**config.mk**
```make
export PLATFORM = ihp-sg13g2
export DESIGN_NAME = instr_fetch_queue
export DESIGN_NICKNAME = d
export VERILOG_FILES = /design/src/rtl/instr_fetch_queue.sv
export SDC_FILE = /design/constraint.sdc
export NUM_CORES = 1
export LEC_CHECK = 0
export BUFFER_PORTS_ARGS = -buffer_cell sg13g2_buf_2
export CAP_MARGIN = 10
export CORE_MARGIN = 20
export CORE_UTILIZATION = 39
export CTS_CLUSTER_SIZE = 5
export DETAILED_ROUTE_END_ITERATION = 16
export PLACE_DENSITY = 0.6
export SETUP_SLACK_MARGIN = 0.4
export SLEW_MARGIN = 30
export SYNTH_ARGS = -nofsm -noshare
export SYNTH_HDL_FRONTEND = slang
export SYNTH_SLANG_ARGS = --single-unit
```
**constraint.sdc**
```tcl
create_clock -name clk -period 1.4 [get_ports clk]
set_input_delay 0.07 -clock clk [delete_from_list [all_inputs] [get_ports clk]]
set_output_delay 0.07 -clock clk [all_outputs]
set_load 0.05 [all_outputs]
```
**src/rtl/instr_fetch_queue.sv**
```systemverilog
// instr_fetch_queue: small FIFO of {instruction, pc} pairs between fetch and decode.
// A taken branch (flush) discards every stored entry; reset clears pointers and occupancy.
// Optional macro FETCH_QUEUE_BYPASS_EN: when the queue is empty, the fetch input is
// forwarded straight to the decoder in the same cycle. If it is consumed there, it is not stored.
module instr_fetch_queue #(
  parameter int DEPTH = 4,
  parameter int PTR_W = 2,
  parameter int PC_W  = 8
) (
  input  logic             clk,
  input  logic             rst,
  input  logic             in_valid,
  input  logic [31:0]      in_instr,
  input  logic [PC_W-1:0]  in_pc,
  output logic             in_ready,
  output logic             out_valid,
  output logic [31:0]      out_instr,
  output logic [PC_W-1:0]  out_pc,
  input  logic             out_ready,
  input  logic             flush,
  output logic [PTR_W:0]   count
);

  localparam logic [PTR_W:0] FULL_CNT = (PTR_W+1)'(DEPTH);

  logic [31+PC_W:0] mem_q [DEPTH];
  logic [PTR_W-1:0] rd_ptr_q, rd_ptr_d;
  logic [PTR_W-1:0] wr_ptr_q, wr_ptr_d;
  logic [PTR_W:0]   count_q, count_d;

  logic             empty;
  logic             bypass;
  logic             push_wr;
  logic             pop_fifo;
  logic [31+PC_W:0] head;

  // Handshake, bypass decision and head selection
  always_comb begin
    empty    = (count_q == '0);
    in_ready = (count_q != FULL_CNT);
`ifdef FETCH_QUEUE_BYPASS_EN
    // Bypass is suppressed by flush and while reset is asserted.
    bypass   = empty && in_valid && !flush && !rst;
`else
    bypass   = 1'b0;
`endif
    // A bypassed entry that the decoder takes this cycle never lands in storage.
    push_wr  = in_valid && in_ready && !flush && !(bypass && out_ready);
    pop_fifo = !empty && out_ready;
    head     = mem_q[rd_ptr_q];
    out_valid = !empty || bypass;
    out_instr = '0;
    out_pc    = '0;
    if (bypass) begin
      out_instr = in_instr;
      out_pc    = in_pc;
    end else if (!empty) begin
      out_instr = head[31+PC_W:PC_W];
      out_pc    = head[PC_W-1:0];
    end
    count = count_q;
  end

  // Next-state for pointers and occupancy; flush wins over push and pop
  always_comb begin
    rd_ptr_d = rd_ptr_q;
    wr_ptr_d = wr_ptr_q;
    count_d  = count_q;
    if (flush) begin
      rd_ptr_d = '0;
      wr_ptr_d = '0;
      count_d  = '0;
    end else begin
      if (push_wr)  wr_ptr_d = wr_ptr_q + 1'b1;
      if (pop_fifo) rd_ptr_d = rd_ptr_q + 1'b1;
      case ({push_wr, pop_fifo})
        2'b10:   count_d = count_q + 1'b1;
        2'b01:   count_d = count_q - 1'b1;
        default: count_d = count_q;
      endcase
    end
  end

  // Control state registers with asynchronous reset
  always_ff @(posedge clk or posedge rst) begin
    if (rst) begin
      rd_ptr_q <= '0;
      wr_ptr_q <= '0;
      count_q  <= '0;
    end else begin
      rd_ptr_q <= rd_ptr_d;
      wr_ptr_q <= wr_ptr_d;
      count_q  <= count_d;
    end
  end

  // Entry storage; contents are not cleared, occupancy alone marks them live
  always_ff @(posedge clk) begin
    if (push_wr) mem_q[wr_ptr_q] <= {in_instr, in_pc};
  end

endmodule
```
==> results.toml, run 1 <==
[routing]
wl_um = 26600
ant_nets = 0
vias = 4803
wl_per_cell_um = 29.9
wl_metal2_um = 14300
routed-wl-metal4_um = 94
drt-pass1-iter-count = 4
drtIter0Drc = 125
drc = 0
viasPerCell = 5.40
wl_metal3_um = 12200

[place]
dpl.cell_count = 756
gp_congestion = 0.544
port_buffers = 89
place_hpwl_um = 18700

[sta]
setup_viol = 0
drv_fanout = 1
period_needed_ns = 1.35
final_hold_viol_count = 0
fmax_mhz = 739
fin_setup_tns_ns = 0
skew_ns = 0.00454
rsz0062_at_grt = "yes"
fin_crit_sh_pct = 96.6
whs_ns = 0.0522
finalMaxSlewViolations = 0
maxSlewHeadroom_pct = 91.9
worstMarginPinSlew_ns = 0.203

[global_routing]
grt_pass1_vias = 5569
antenna_found_initial = 0
grt-ovfl-total = 0
track_usage_pct = 6.50
grt_pass1_wl_um = 39900
grt_max_degree = 17

[synth]
ys_seq_area_share_pct = 57.2
yosysWarnings = 1
ys_ff_latch = 167
synth_flop_cell = "dfrbpq_1"
ys_types = 30
synth_mux_area_share_pct = 31.1
syn_area_per_cell_um2 = 29.0
netlist_area_um2 = 14300
synth_compound_area_share_pct = 0.558
synth_comb_area_leader = "multiplexers"
synth-simple-area-share_pct = 4.53
synthCells = 493
synth-xor-area-share_pct = 0.305

[finish]
fillCellCount = 1679
area_growth_pct = 43.9
layout_commonest_cell = "dfrbpq_1"
layout_common_cells = "dfrbpq_1 (162), mux2_1 (161), tiehi (160)"
nets = 929
fin_cells = 890
diodes = 0
drive_above_1_share_pct = 29.9

[clock_tree]
ctsLongestPathBuffers = 3
tritoncts = "built"
htreeDepth = 5
cts_made_buffers = 49
clock_latency_ns = 0.37
cts_num_sinks = 167
cts.clk_slew.worst_paths_ns = 0.03
cts_root_buffer = "buf_8"

[setup_path]
r2r_cells = 9
worst_path_max_delay_cell = "or3_2"
path_buf_inv = 4
r2r_end = "mem_q[3][26]$_DFFE_PP_"
cp-end-kind = "output port"
crit_chain = "buf_8, or3_2, buf_8, buf_2, and2_2, buf_8"
cp_max_fo = 6
cp_top_family = "buffers and inverters"
timing.rr.start = "count[1]$_DFFE_PP0P_"
cp.required_ns = 1.33
slowest_delay_ns = 0.23
arrival_ns = 1.28
reg2reg_setup_slack_ns = 0.07
start_kind = "flop"
path_common_cell = "buf_8"
crit_type = "flop to output port"

[pwr]
max-vdd-ir-drop_v = 0.0113
power.static_leakage_nw = 1150
power.total_w = 0.0159
power_density_nw_per_um2 = 774

[floorplan]
fp.dieW_um = 231
start_util_pct = 40.4
ios = 90
die_area_um2 = 53600
design.core.area_um2 = 35400
die_h_um = 231
rows = 49
nWellTaps = 0

[flow_run]
max_cap_viol_count = 0

[run_status]
status = "complete, but fails checks"
violations = "max-fanout violations"

[hold_path]
holdPathStages = 3
hold_class = "primary input to flop"
worst_hold_path.endpoint = "rd_ptr_q[1]$_DFFE_PP0P_"
worstHoldStart = "flush"
cell type report:
type / count / area, um2 / area share (%)
clock buffers: 50 / 1510 / 7.34
flip-flops and latches: 167 / 8190 / 39.8
repair buffers: 221 / 4340 / 21.1
multi-input cells: 281 / 5310 / 25.8
tie cells: 160 / 1160 / 5.64
clock inverters: 7 / 38.1 / 0.185
inverters: 4 / 23.6 / 0.115
stage by stage:
stage / instance area, um2 / setup slack, ns / util, %
6_report: 20600 / 0.0477 / 58.2
5_1_grt: 20600 / -0.0224 / 58.2
4_1_cts: 19500 / 0.00808 / 55.0
3_5_place_dp: 16100 / 0.119 / 45.5
3_3_place_gp: 16100 / 0.167 / 45.5
2_1_floorplan: 15700 / 0.270 / -
sequential cells by signal, summed over array words and instances (netlist names):
signal    cells
wr_ptr_q      2
count         3
rd_ptr_q      2
mem_q       160
Yosys cell counts, types with 2 or more instances:
cell type / count / area share (%)
mux2_1: 161 / 20
dfrbpq_1: 167 / 57
nor2b_1: 5 / 0.32
buf_2: 6 / 0.38
buf_16: 9 / 2.9
nand3_1: 3 / 0.19
buf_8: 13 / 2.1
a221oi_1: 2 / 0.20
mux4_1: 40 / 11
nor2_1: 7 / 0.36
nand2_1: 4 / 0.20
and2_1: 41 / 2.6
or3_1: 2 / 0.18
a21oi_1: 3 / 0.19
xor2_1: 2 / 0.20
buf_4: 2 / 0.20
buf_1: 10 / 0.51
inv_1: 3 / 0.11
and3_1: 2 / 0.18
logic make-up (layout without fill, tap and decap cells):
kind of cell,Yosys count,in the layout
and+or+nand+nor,70,70
AOI/OAI and AO/OA,7,7
other,1,160
muxes,201,201
buffers and inverters,44,282
DFF,167,167
xor gates and xnor gates,3,3
worst max path at each step:
| stage | start | endpoint | slack (ns) | depth (start not counted) |
|---|---|---|---|---|
| after floorplan | count[1]$_DFFE_PP0P_ | mem_q[3][0]$_DFFE_PP_ | 0.27 | 7 |
| after global placement | count[1]$_DFFE_PP0P_ | mem_q[2][22]$_DFFE_PP_ | 0.17 | 5 |
| after global routing | count[1]$_DFFE_PP0P_ | out_instr[24] | -0.02 | 6 |
| after CTS | count[2]$_DFFE_PP0P_ | out_instr[10] | 0.008 | 6 |
| after detailed placement | count[0]$_DFFE_PP0P_ | mem_q[2][26]$_DFFE_PP_ | 0.12 | 5 |
| final | count[1]$_DFFE_PP0P_ | out_instr[24] | 0.05 | 6 |
routing by layer:
layer | share of wire [%] | track usage [%]
Metal2 | 54 | 15.0
Metal4 | 0.35 | 0
Metal3 | 46 | 11.3
Metal5 | 0 | 0
repair_timing:
item                       in CTS  in global routing
hold buffers                   41                  0
hold endpoints to repair      162                  0
setup endpoints to repair     185                209
pin swaps                       6                  6
resized for setup             122                 84
setup buffers                  20                 16
where the power goes:
part           switching, W  internal, W
logic              0.000840      0.00153
registers          0.000449      0.00814
clock network       0.00156      0.00341
total               0.00285       0.0131
worst reg2reg max path: stages, from the launching register on:
cell and delay (ns):
dfrbpq_2 0.21, buf_1 0.08, buf_2 0.08, nor2_2 0.04
a21oi_2 0.14, and4_2 0.25, buf_8 0.11, buf_16 0.07
buf_16 0.07, mux2_1 0.16
No activity file was read; power rests on OpenSTA's default activity.
==> run 2, diff against run 1 <==
--- a/config.mk
+++ b/config.mk
@@ -7,11 +7,10 @@
 export LEC_CHECK = 0
 export BUFFER_PORTS_ARGS = -buffer_cell sg13g2_buf_2
 export CAP_MARGIN = 10
-export CORE_MARGIN = 20
-export CORE_UTILIZATION = 39
+export CORE_UTILIZATION = 55
 export CTS_CLUSTER_SIZE = 5
 export DETAILED_ROUTE_END_ITERATION = 16
-export PLACE_DENSITY = 0.6
+export PLACE_DENSITY = 0.8
 export SETUP_SLACK_MARGIN = 0.4
 export SLEW_MARGIN = 30
 export SYNTH_ARGS = -nofsm -noshare
==> run 2 against run 1 <==
Against the previous run: the run still ends with max-fanout violations unresolved; sequential power rose by 0.5%; total power increased by 1.5%; clock skew increased by 0.012 ns; final area increased by 1.1%; register-to-register slack worse by 0.04 ns; worst hold slack better by 0.0011 ns; setup slack got worse by 0.020 ns; routed wire length increased by 15%; critical path type unchanged; largest cell class unchanged.
==> results.toml, run 2 (synthesized netlist as in run 1, its figures left out) <==
[routing]
drc = 0
wl_metal2_um = 17700
drtIter0Drc = 332
drt-pass1-iter-count = 4
routed-wl-metal4_um = 1100
wl_per_cell_um = 33.6
wl_metal3_um = 11800
vias = 5257
viasPerCell = 5.78
ant_nets = 0
wl_um = 30500

[sta]
fin_setup_tns_ns = 0
setup_viol = 0
worstMarginPinSlew_ns = 0.246
finalMaxSlewViolations = 0
drv_fanout = 1
rsz0062_at_grt = "yes"
whs_ns = 0.0533
final_hold_viol_count = 0
skew_ns = 0.0161
period_needed_ns = 1.37
fmax_mhz = 729
setup_ws_ns = 0.0280
maxSlewHeadroom_pct = 90.2
fin_crit_sh_pct = 98.0

[flow_run]
max_cap_viol_count = 0

[finish]
nets = 948
fin_cells = 909
diodes = 0
layout_common_cells = "dfrbpq_1 (162), mux2_1 (161), tiehi (160)"
layout_commonest_cell = "dfrbpq_1"
largest_register = "mem_q"
largest_reg_flops = 160
drive_above_1_share_pct = 30.7
fillCellCount = 770
area_growth_pct = 45.5

[floorplan]
fp.dieW_um = 196
rows = 42
die_area_um2 = 38500
design.core.area_um2 = 25500
ios = 90
die_h_um = 196
nWellTaps = 0
start_util_pct = 56.0

[clock_tree]
ctsLongestPathBuffers = 3
htreeDepth = 5
clock_latency_ns = 0.38
tritoncts = "built"
cts_made_buffers = 49
cts_num_sinks = 167
cts.clk_slew.worst_paths_ns = 0.03
cts_root_buffer = "buf_8"

[global_routing]
gr-usage-metal2_pct = 26.6
grt-ovfl-total = 0
track_usage_pct = 9.93
grt_use_metal3_pct = 14.4
grt_max_degree = 17
grt_pass1_wl_um = 43100
antenna_found_initial = 0
busiest_layer = "Metal2"
grt_pass1_vias = 5753
grtUsagemetal4_pct = 0.115

[place]
gp_congestion = 0.488
dpl.cell_count = 758
place_ws_ns = 0.206
port_buffers = 89
place_hpwl_um = 17500

[hold_path]
hold_class = "primary input to flop"
holdPathStages = 5

[setup_path]
reg2reg_setup_slack_ns = 0.03
cp_max_fo = 5
start_kind = "flop"
crit_type = "flop to output port"
arrival_ns = 1.30
cp.required_ns = 1.33
r2r_cells = 9
cp-end-kind = "output port"

[pwr]
power_density_nw_per_um2 = 777
max-vdd-ir-drop_v = 0.00461
power.static_leakage_nw = 552

[run_status]
status = "complete, but fails checks"
violations = "max-fanout violations"
## run 2: changes by cell type in the layout (fill, tap and decap cells not counted), moves of 2 or more
cell,before,now
buf_8,88,98
buf_16,49,46
buf_4,14,19
buf_1,18,23
buf_2,61,63
## run 2: layout make-up
class,instances,area (um2),share of cell area (%)
flip-flops and latches,167,8190,39.4
repair buffers,240,4570,22.0
inverters,4,23.6,0.113
tie cells,160,1160,5.58
multi-input cells,281,5310,25.5
clock inverters,7,38.1,0.183
clock buffers,50,1510,7.26
## run 2: through the flow
| stage | utilization [%] | total power, W | instance area [um2] |
|---|---|---|---|
| finish | 81.5 | 0.0162 | 20800 |
| global route | 81.5 | 0.0166 | 20800 |
| CTS | 79.6 | 0.0159 | 20300 |
| detailed placement | 62.9 | 0.0105 | 16000 |
| global placement | 62.9 | 0.0104 | 16000 |
| floorplan | - | 0.0100 | 15700 |
## run 2: worst paths after layout
path / endpoint / start
max: out_instr[29] / rd_ptr_q[0]$_DFFE_PP0P_
min: wr_ptr_q[1]$_DFFE_PP0P_ / flush
max reg2reg: mem_q[2][36]$_DFFE_PP_ / count[0]$_DFFE_PP0P_
min reg2reg: mem_q[0][19]$_DFFE_PP_ / mem_q[0][19]$_DFFE_PP_
max in group asynchronous: wr_ptr_q[0]$_DFFE_PP0P_ / rst
min in group asynchronous: wr_ptr_q[1]$_DFFE_PP0P_ / rst
## run 2: layer usage
metal   vias up  share of wire, %
Metal4        0               3.6
Metal2     2507                58
Metal1     2639                 -
Metal5        -                 0
Metal3      111                39
## run 2: worst max-delay path, cell delays in order, from the launching register on
cell      delay [ns]
dfrbpq_2        0.24
buf_16          0.11
buf_1           0.11
mux4_1          0.27
and2_2          0.11
buf_8           0.09
## run 2: what timing repair did
action / in CTS / in global routing
pin swaps: 5 / 9
hold endpoints to repair: 166 / 0
setup buffers: 40 / 13
resized for setup: 205 / 42
setup endpoints to repair: 186 / 210
hold buffers: 41 / 0
## run 2: where the power goes
group / switching, W / internal, W
clock network: 0.00164 / 0.00341
registers: 0.000486 / 0.00814
logic: 0.000920 / 0.00157
==> run 3, diff against run 2 <==
--- a/config.mk
+++ b/config.mk
@@ -5,6 +5,7 @@
 export SDC_FILE = /design/constraint.sdc
 export NUM_CORES = 1
 export LEC_CHECK = 0
+export ABC_AREA = 1
 export BUFFER_PORTS_ARGS = -buffer_cell sg13g2_buf_2
 export CAP_MARGIN = 10
 export CORE_UTILIZATION = 55
==> run 3 against run 2 <==
Against the previous run: the run ends with max-fanout violations, negative setup slack unresolved; flip-flop and latch count unchanged; critical path depth rose by 8; combinational power rose to 3.9 times the previous value; critical endpoint is now mem_q[1][26]$_DFFE_PP_.
==> results.toml, run 3 <==
[run_status]
status = "complete, but fails checks"
violations = "max-fanout violations, negative setup slack"

[finish]
largest_register = "mem_q"
diodes = 0
area_growth_pct = 59.6
nets = 1409
layout_common_cells = "o21ai_1 (203), dfrbpq_1 (162), tiehi (160)"
fillCellCount = 609
multi_input_area_um2 = 5790
ff_latch_area_um2 = 8190
largest_reg_flops = 160
layout_commonest_cell = "o21ai_1"
drive_above_1_share_pct = 32.2

[synth]
ys_seq_area_share_pct = 54.7
synthCells = 924
ys_top_cells_by_area = "dfrbpq_1 (55%), o21ai_1 (12%), nand2_1 (7.3%)"
synth_top_cells_by_count = "o21ai_1 (203), dfrbpq_1 (167), nand2_1 (151)"
syn_area_per_cell_um2 = 16.2
yosysWarnings = 1
netlist_area_um2 = 14900
ys_types = 21
synth.largest_area_cell = "dfrbpq_1"
synth_top_cell_area_share_pct = 54.7
synth_most_common_cell = "o21ai_1"
synth_flop_cell = "dfrbpq_1"
ys_ff_latch = 167

[clock_tree]
tritoncts = "built"
cts_num_sinks = 167
ctsLongestPathBuffers = 3
cts_root_buffer = "buf_8"
cts_made_buffers = 49
cts.clk_slew.worst_paths_ns = 0.03
clock_latency_ns = 0.38
htreeDepth = 5

[sta]
setup_viol = 14
setup_ws_ns = -0.0459
final_hold_viol_count = 0
rsz0062_at_grt = "yes"
fin_setup_tns_ns = -0.218
drv_fanout = 1
fin_crit_sh_pct = 103
period_needed_ns = 1.45
worstMarginPinSlew_ns = 0.254
fmax_mhz = 692
finalMaxSlewViolations = 0
skew_ns = 0.0113
maxSlewHeadroom_pct = 89.9

[place]
place_ws_ns = 0.0718
port_buffers = 89
gp_congestion = 0.507
place_hpwl_um = 20400

[routing]
wl_um = 45400
drt-pass1-iter-count = 5
drtIter0Drc = 1036
wl_per_cell_um = 33.1
drc = 0
vias = 8927
viasPerCell = 6.52
ant_nets = 0

[setup_path]
crit_type = "flop to flop"
worst_path_max_delay_cell = "dfrbpq_2"
slowest_delay_ns = 0.19
start_kind = "flop"
cp.required_ns = 1.64
crit_chain = "nor2_2, buf_1, nand2_2, nand3_1, buf_4, inv_4, buf_1, nand3_1, buf_2, buf_8, buf_8, nand2_1, o21ai_1"
path_buf_inv = 7
cp_max_fo = 7
arrival_ns = 1.68
r2r_cells = 13
cp.depth = 13
cp-end-kind = "flop"
cp_top_family = "buffers and inverters"

[floorplan]
ios = 90
die_h_um = 200
design.core.area_um2 = 26700
nWellTaps = 0
start_util_pct = 56.0
die_area_um2 = 39900
rows = 43
fp.dieW_um = 200

[global_routing]
grt_max_degree = 17
grt_pass1_wl_um = 57300
track_usage_pct = 12.4
grt_pass1_vias = 7974
antenna_found_initial = 0
grt-ovfl-total = 0

[pwr]
max-vdd-ir-drop_v = 0.0127
power.static_leakage_nw = 499
power_density_nw_per_um2 = 1050

[hold_path]
hold_class = "primary input to asynchronous set/reset pin"

[flow_run]
max_cap_viol_count = 0
## run 3: cell types whose count changed after synthesis, sizes merged, moves of 40 or more
cell,change
nand2,+169
mux2,-161
nand3,+46
mux4,-40
o21ai,+202
and2,-41
a21oi,+78
nand2b,+80
inv,+88
## run 3: worst paths after layout
path	startpoint	endpoint	slack, ns
max	count[0]$_DFFE_PP0P_	mem_q[1][26]$_DFFE_PP_	-0.05
min	rst	count[1]$_DFFE_PP0P_	0.09
max in group asynchronous	rst	count[2]$_DFFE_PP0P_	1.29
min reg2reg	mem_q[2][22]$_DFFE_PP_	mem_q[2][22]$_DFFE_PP_	0.29
max reg2reg	count[0]$_DFFE_PP0P_	mem_q[1][26]$_DFFE_PP_	-0.05
min in group clk	in_valid	wr_ptr_q[0]$_DFFE_PP0P_	0.21
## run 3: logic make-up (layout without fill, tap and decap cells)
logic type,after synthesis,after routing,synth area share (%)
other,1,160,0.0486
AND/OR/NAND/NOR,311,311,17.3
flip-flops,167,167,54.7
buffers and inverters,158,444,10.4
AO/OA/AOI/OAI,285,285,17.3
XOR/XNOR,2,2,0.194
## run 3: final cells by class
class / count / share of cell area, %
Clock buffer: 49 / 6.31
Clock inverter: 7 / 0.160
Inverter: 92 / 2.24
Multi-Input combinational cell: 598 / 24.3
Sequential cell: 167 / 34.3
Tie cell: 160 / 4.87
Timing Repair Buffer: 296 / 27.8
## run 3: report_power, final
part	switching [W]	total [W]	internal [W]
logic	0.00507	0.00977	0.00470
registers	0.000965	0.0102	0.00927
clock network	0.00172	0.00513	0.00341
total	0.00775	0.0251	0.0174
## run 3: timing repair
item	4_1_cts	5_1_grt
endpoints found under the setup margin	206	208
setup buffers	36	16
hold buffers	43	0
gates resized for setup	378	128
pin swaps	49	52
hold endpoints to repair	166	0
## run 3: layer usage
| layer | track usage [%] | vias up | wire length, um |
|---|---|---|---|
| Metal1 | - | 3887 | - |
| Metal4 | 0.910 | 13 | 6140 |
| Metal3 | 16.6 | 737 | 16000 |
| Metal2 | 34.2 | 4290 | 23100 |
| Metal5 | 0 | - | 61 |
## run 3: worst reg2reg max path, delay by kind of cell, from the launching register on
kind	cells	stage delay (ns)
buffers and inverters	7	0.63
AO/OA/AOI/OAI	1	0.10
AND/OR/NAND/NOR	5	0.39
flip-flops	1	0.19
## run 3: per-stage QoR
| step | hold slack (ns) | instances | instance area [um2] | total power (W) | utilization [%] |
|---|---|---|---|---|---|
| 2_1_floorplan | 0.129 | 1083 | 16400 | 0.0143 | - |
| 3_3_place_gp | 0.216 | 1217 | 17100 | 0.0156 | 63.9 |
| 3_5_place_dp | 0.223 | 1218 | 17100 | 0.0158 | 64.0 |
| 4_1_cts | 0.0407 | 1353 | 22600 | 0.0231 | 84.8 |
| 5_1_grt | 0.0703 | 1369 | 23800 | 0.0259 | 89.4 |
| 6_report | 0.0856 | 1369 | 23800 | 0.0251 | 89.4 |
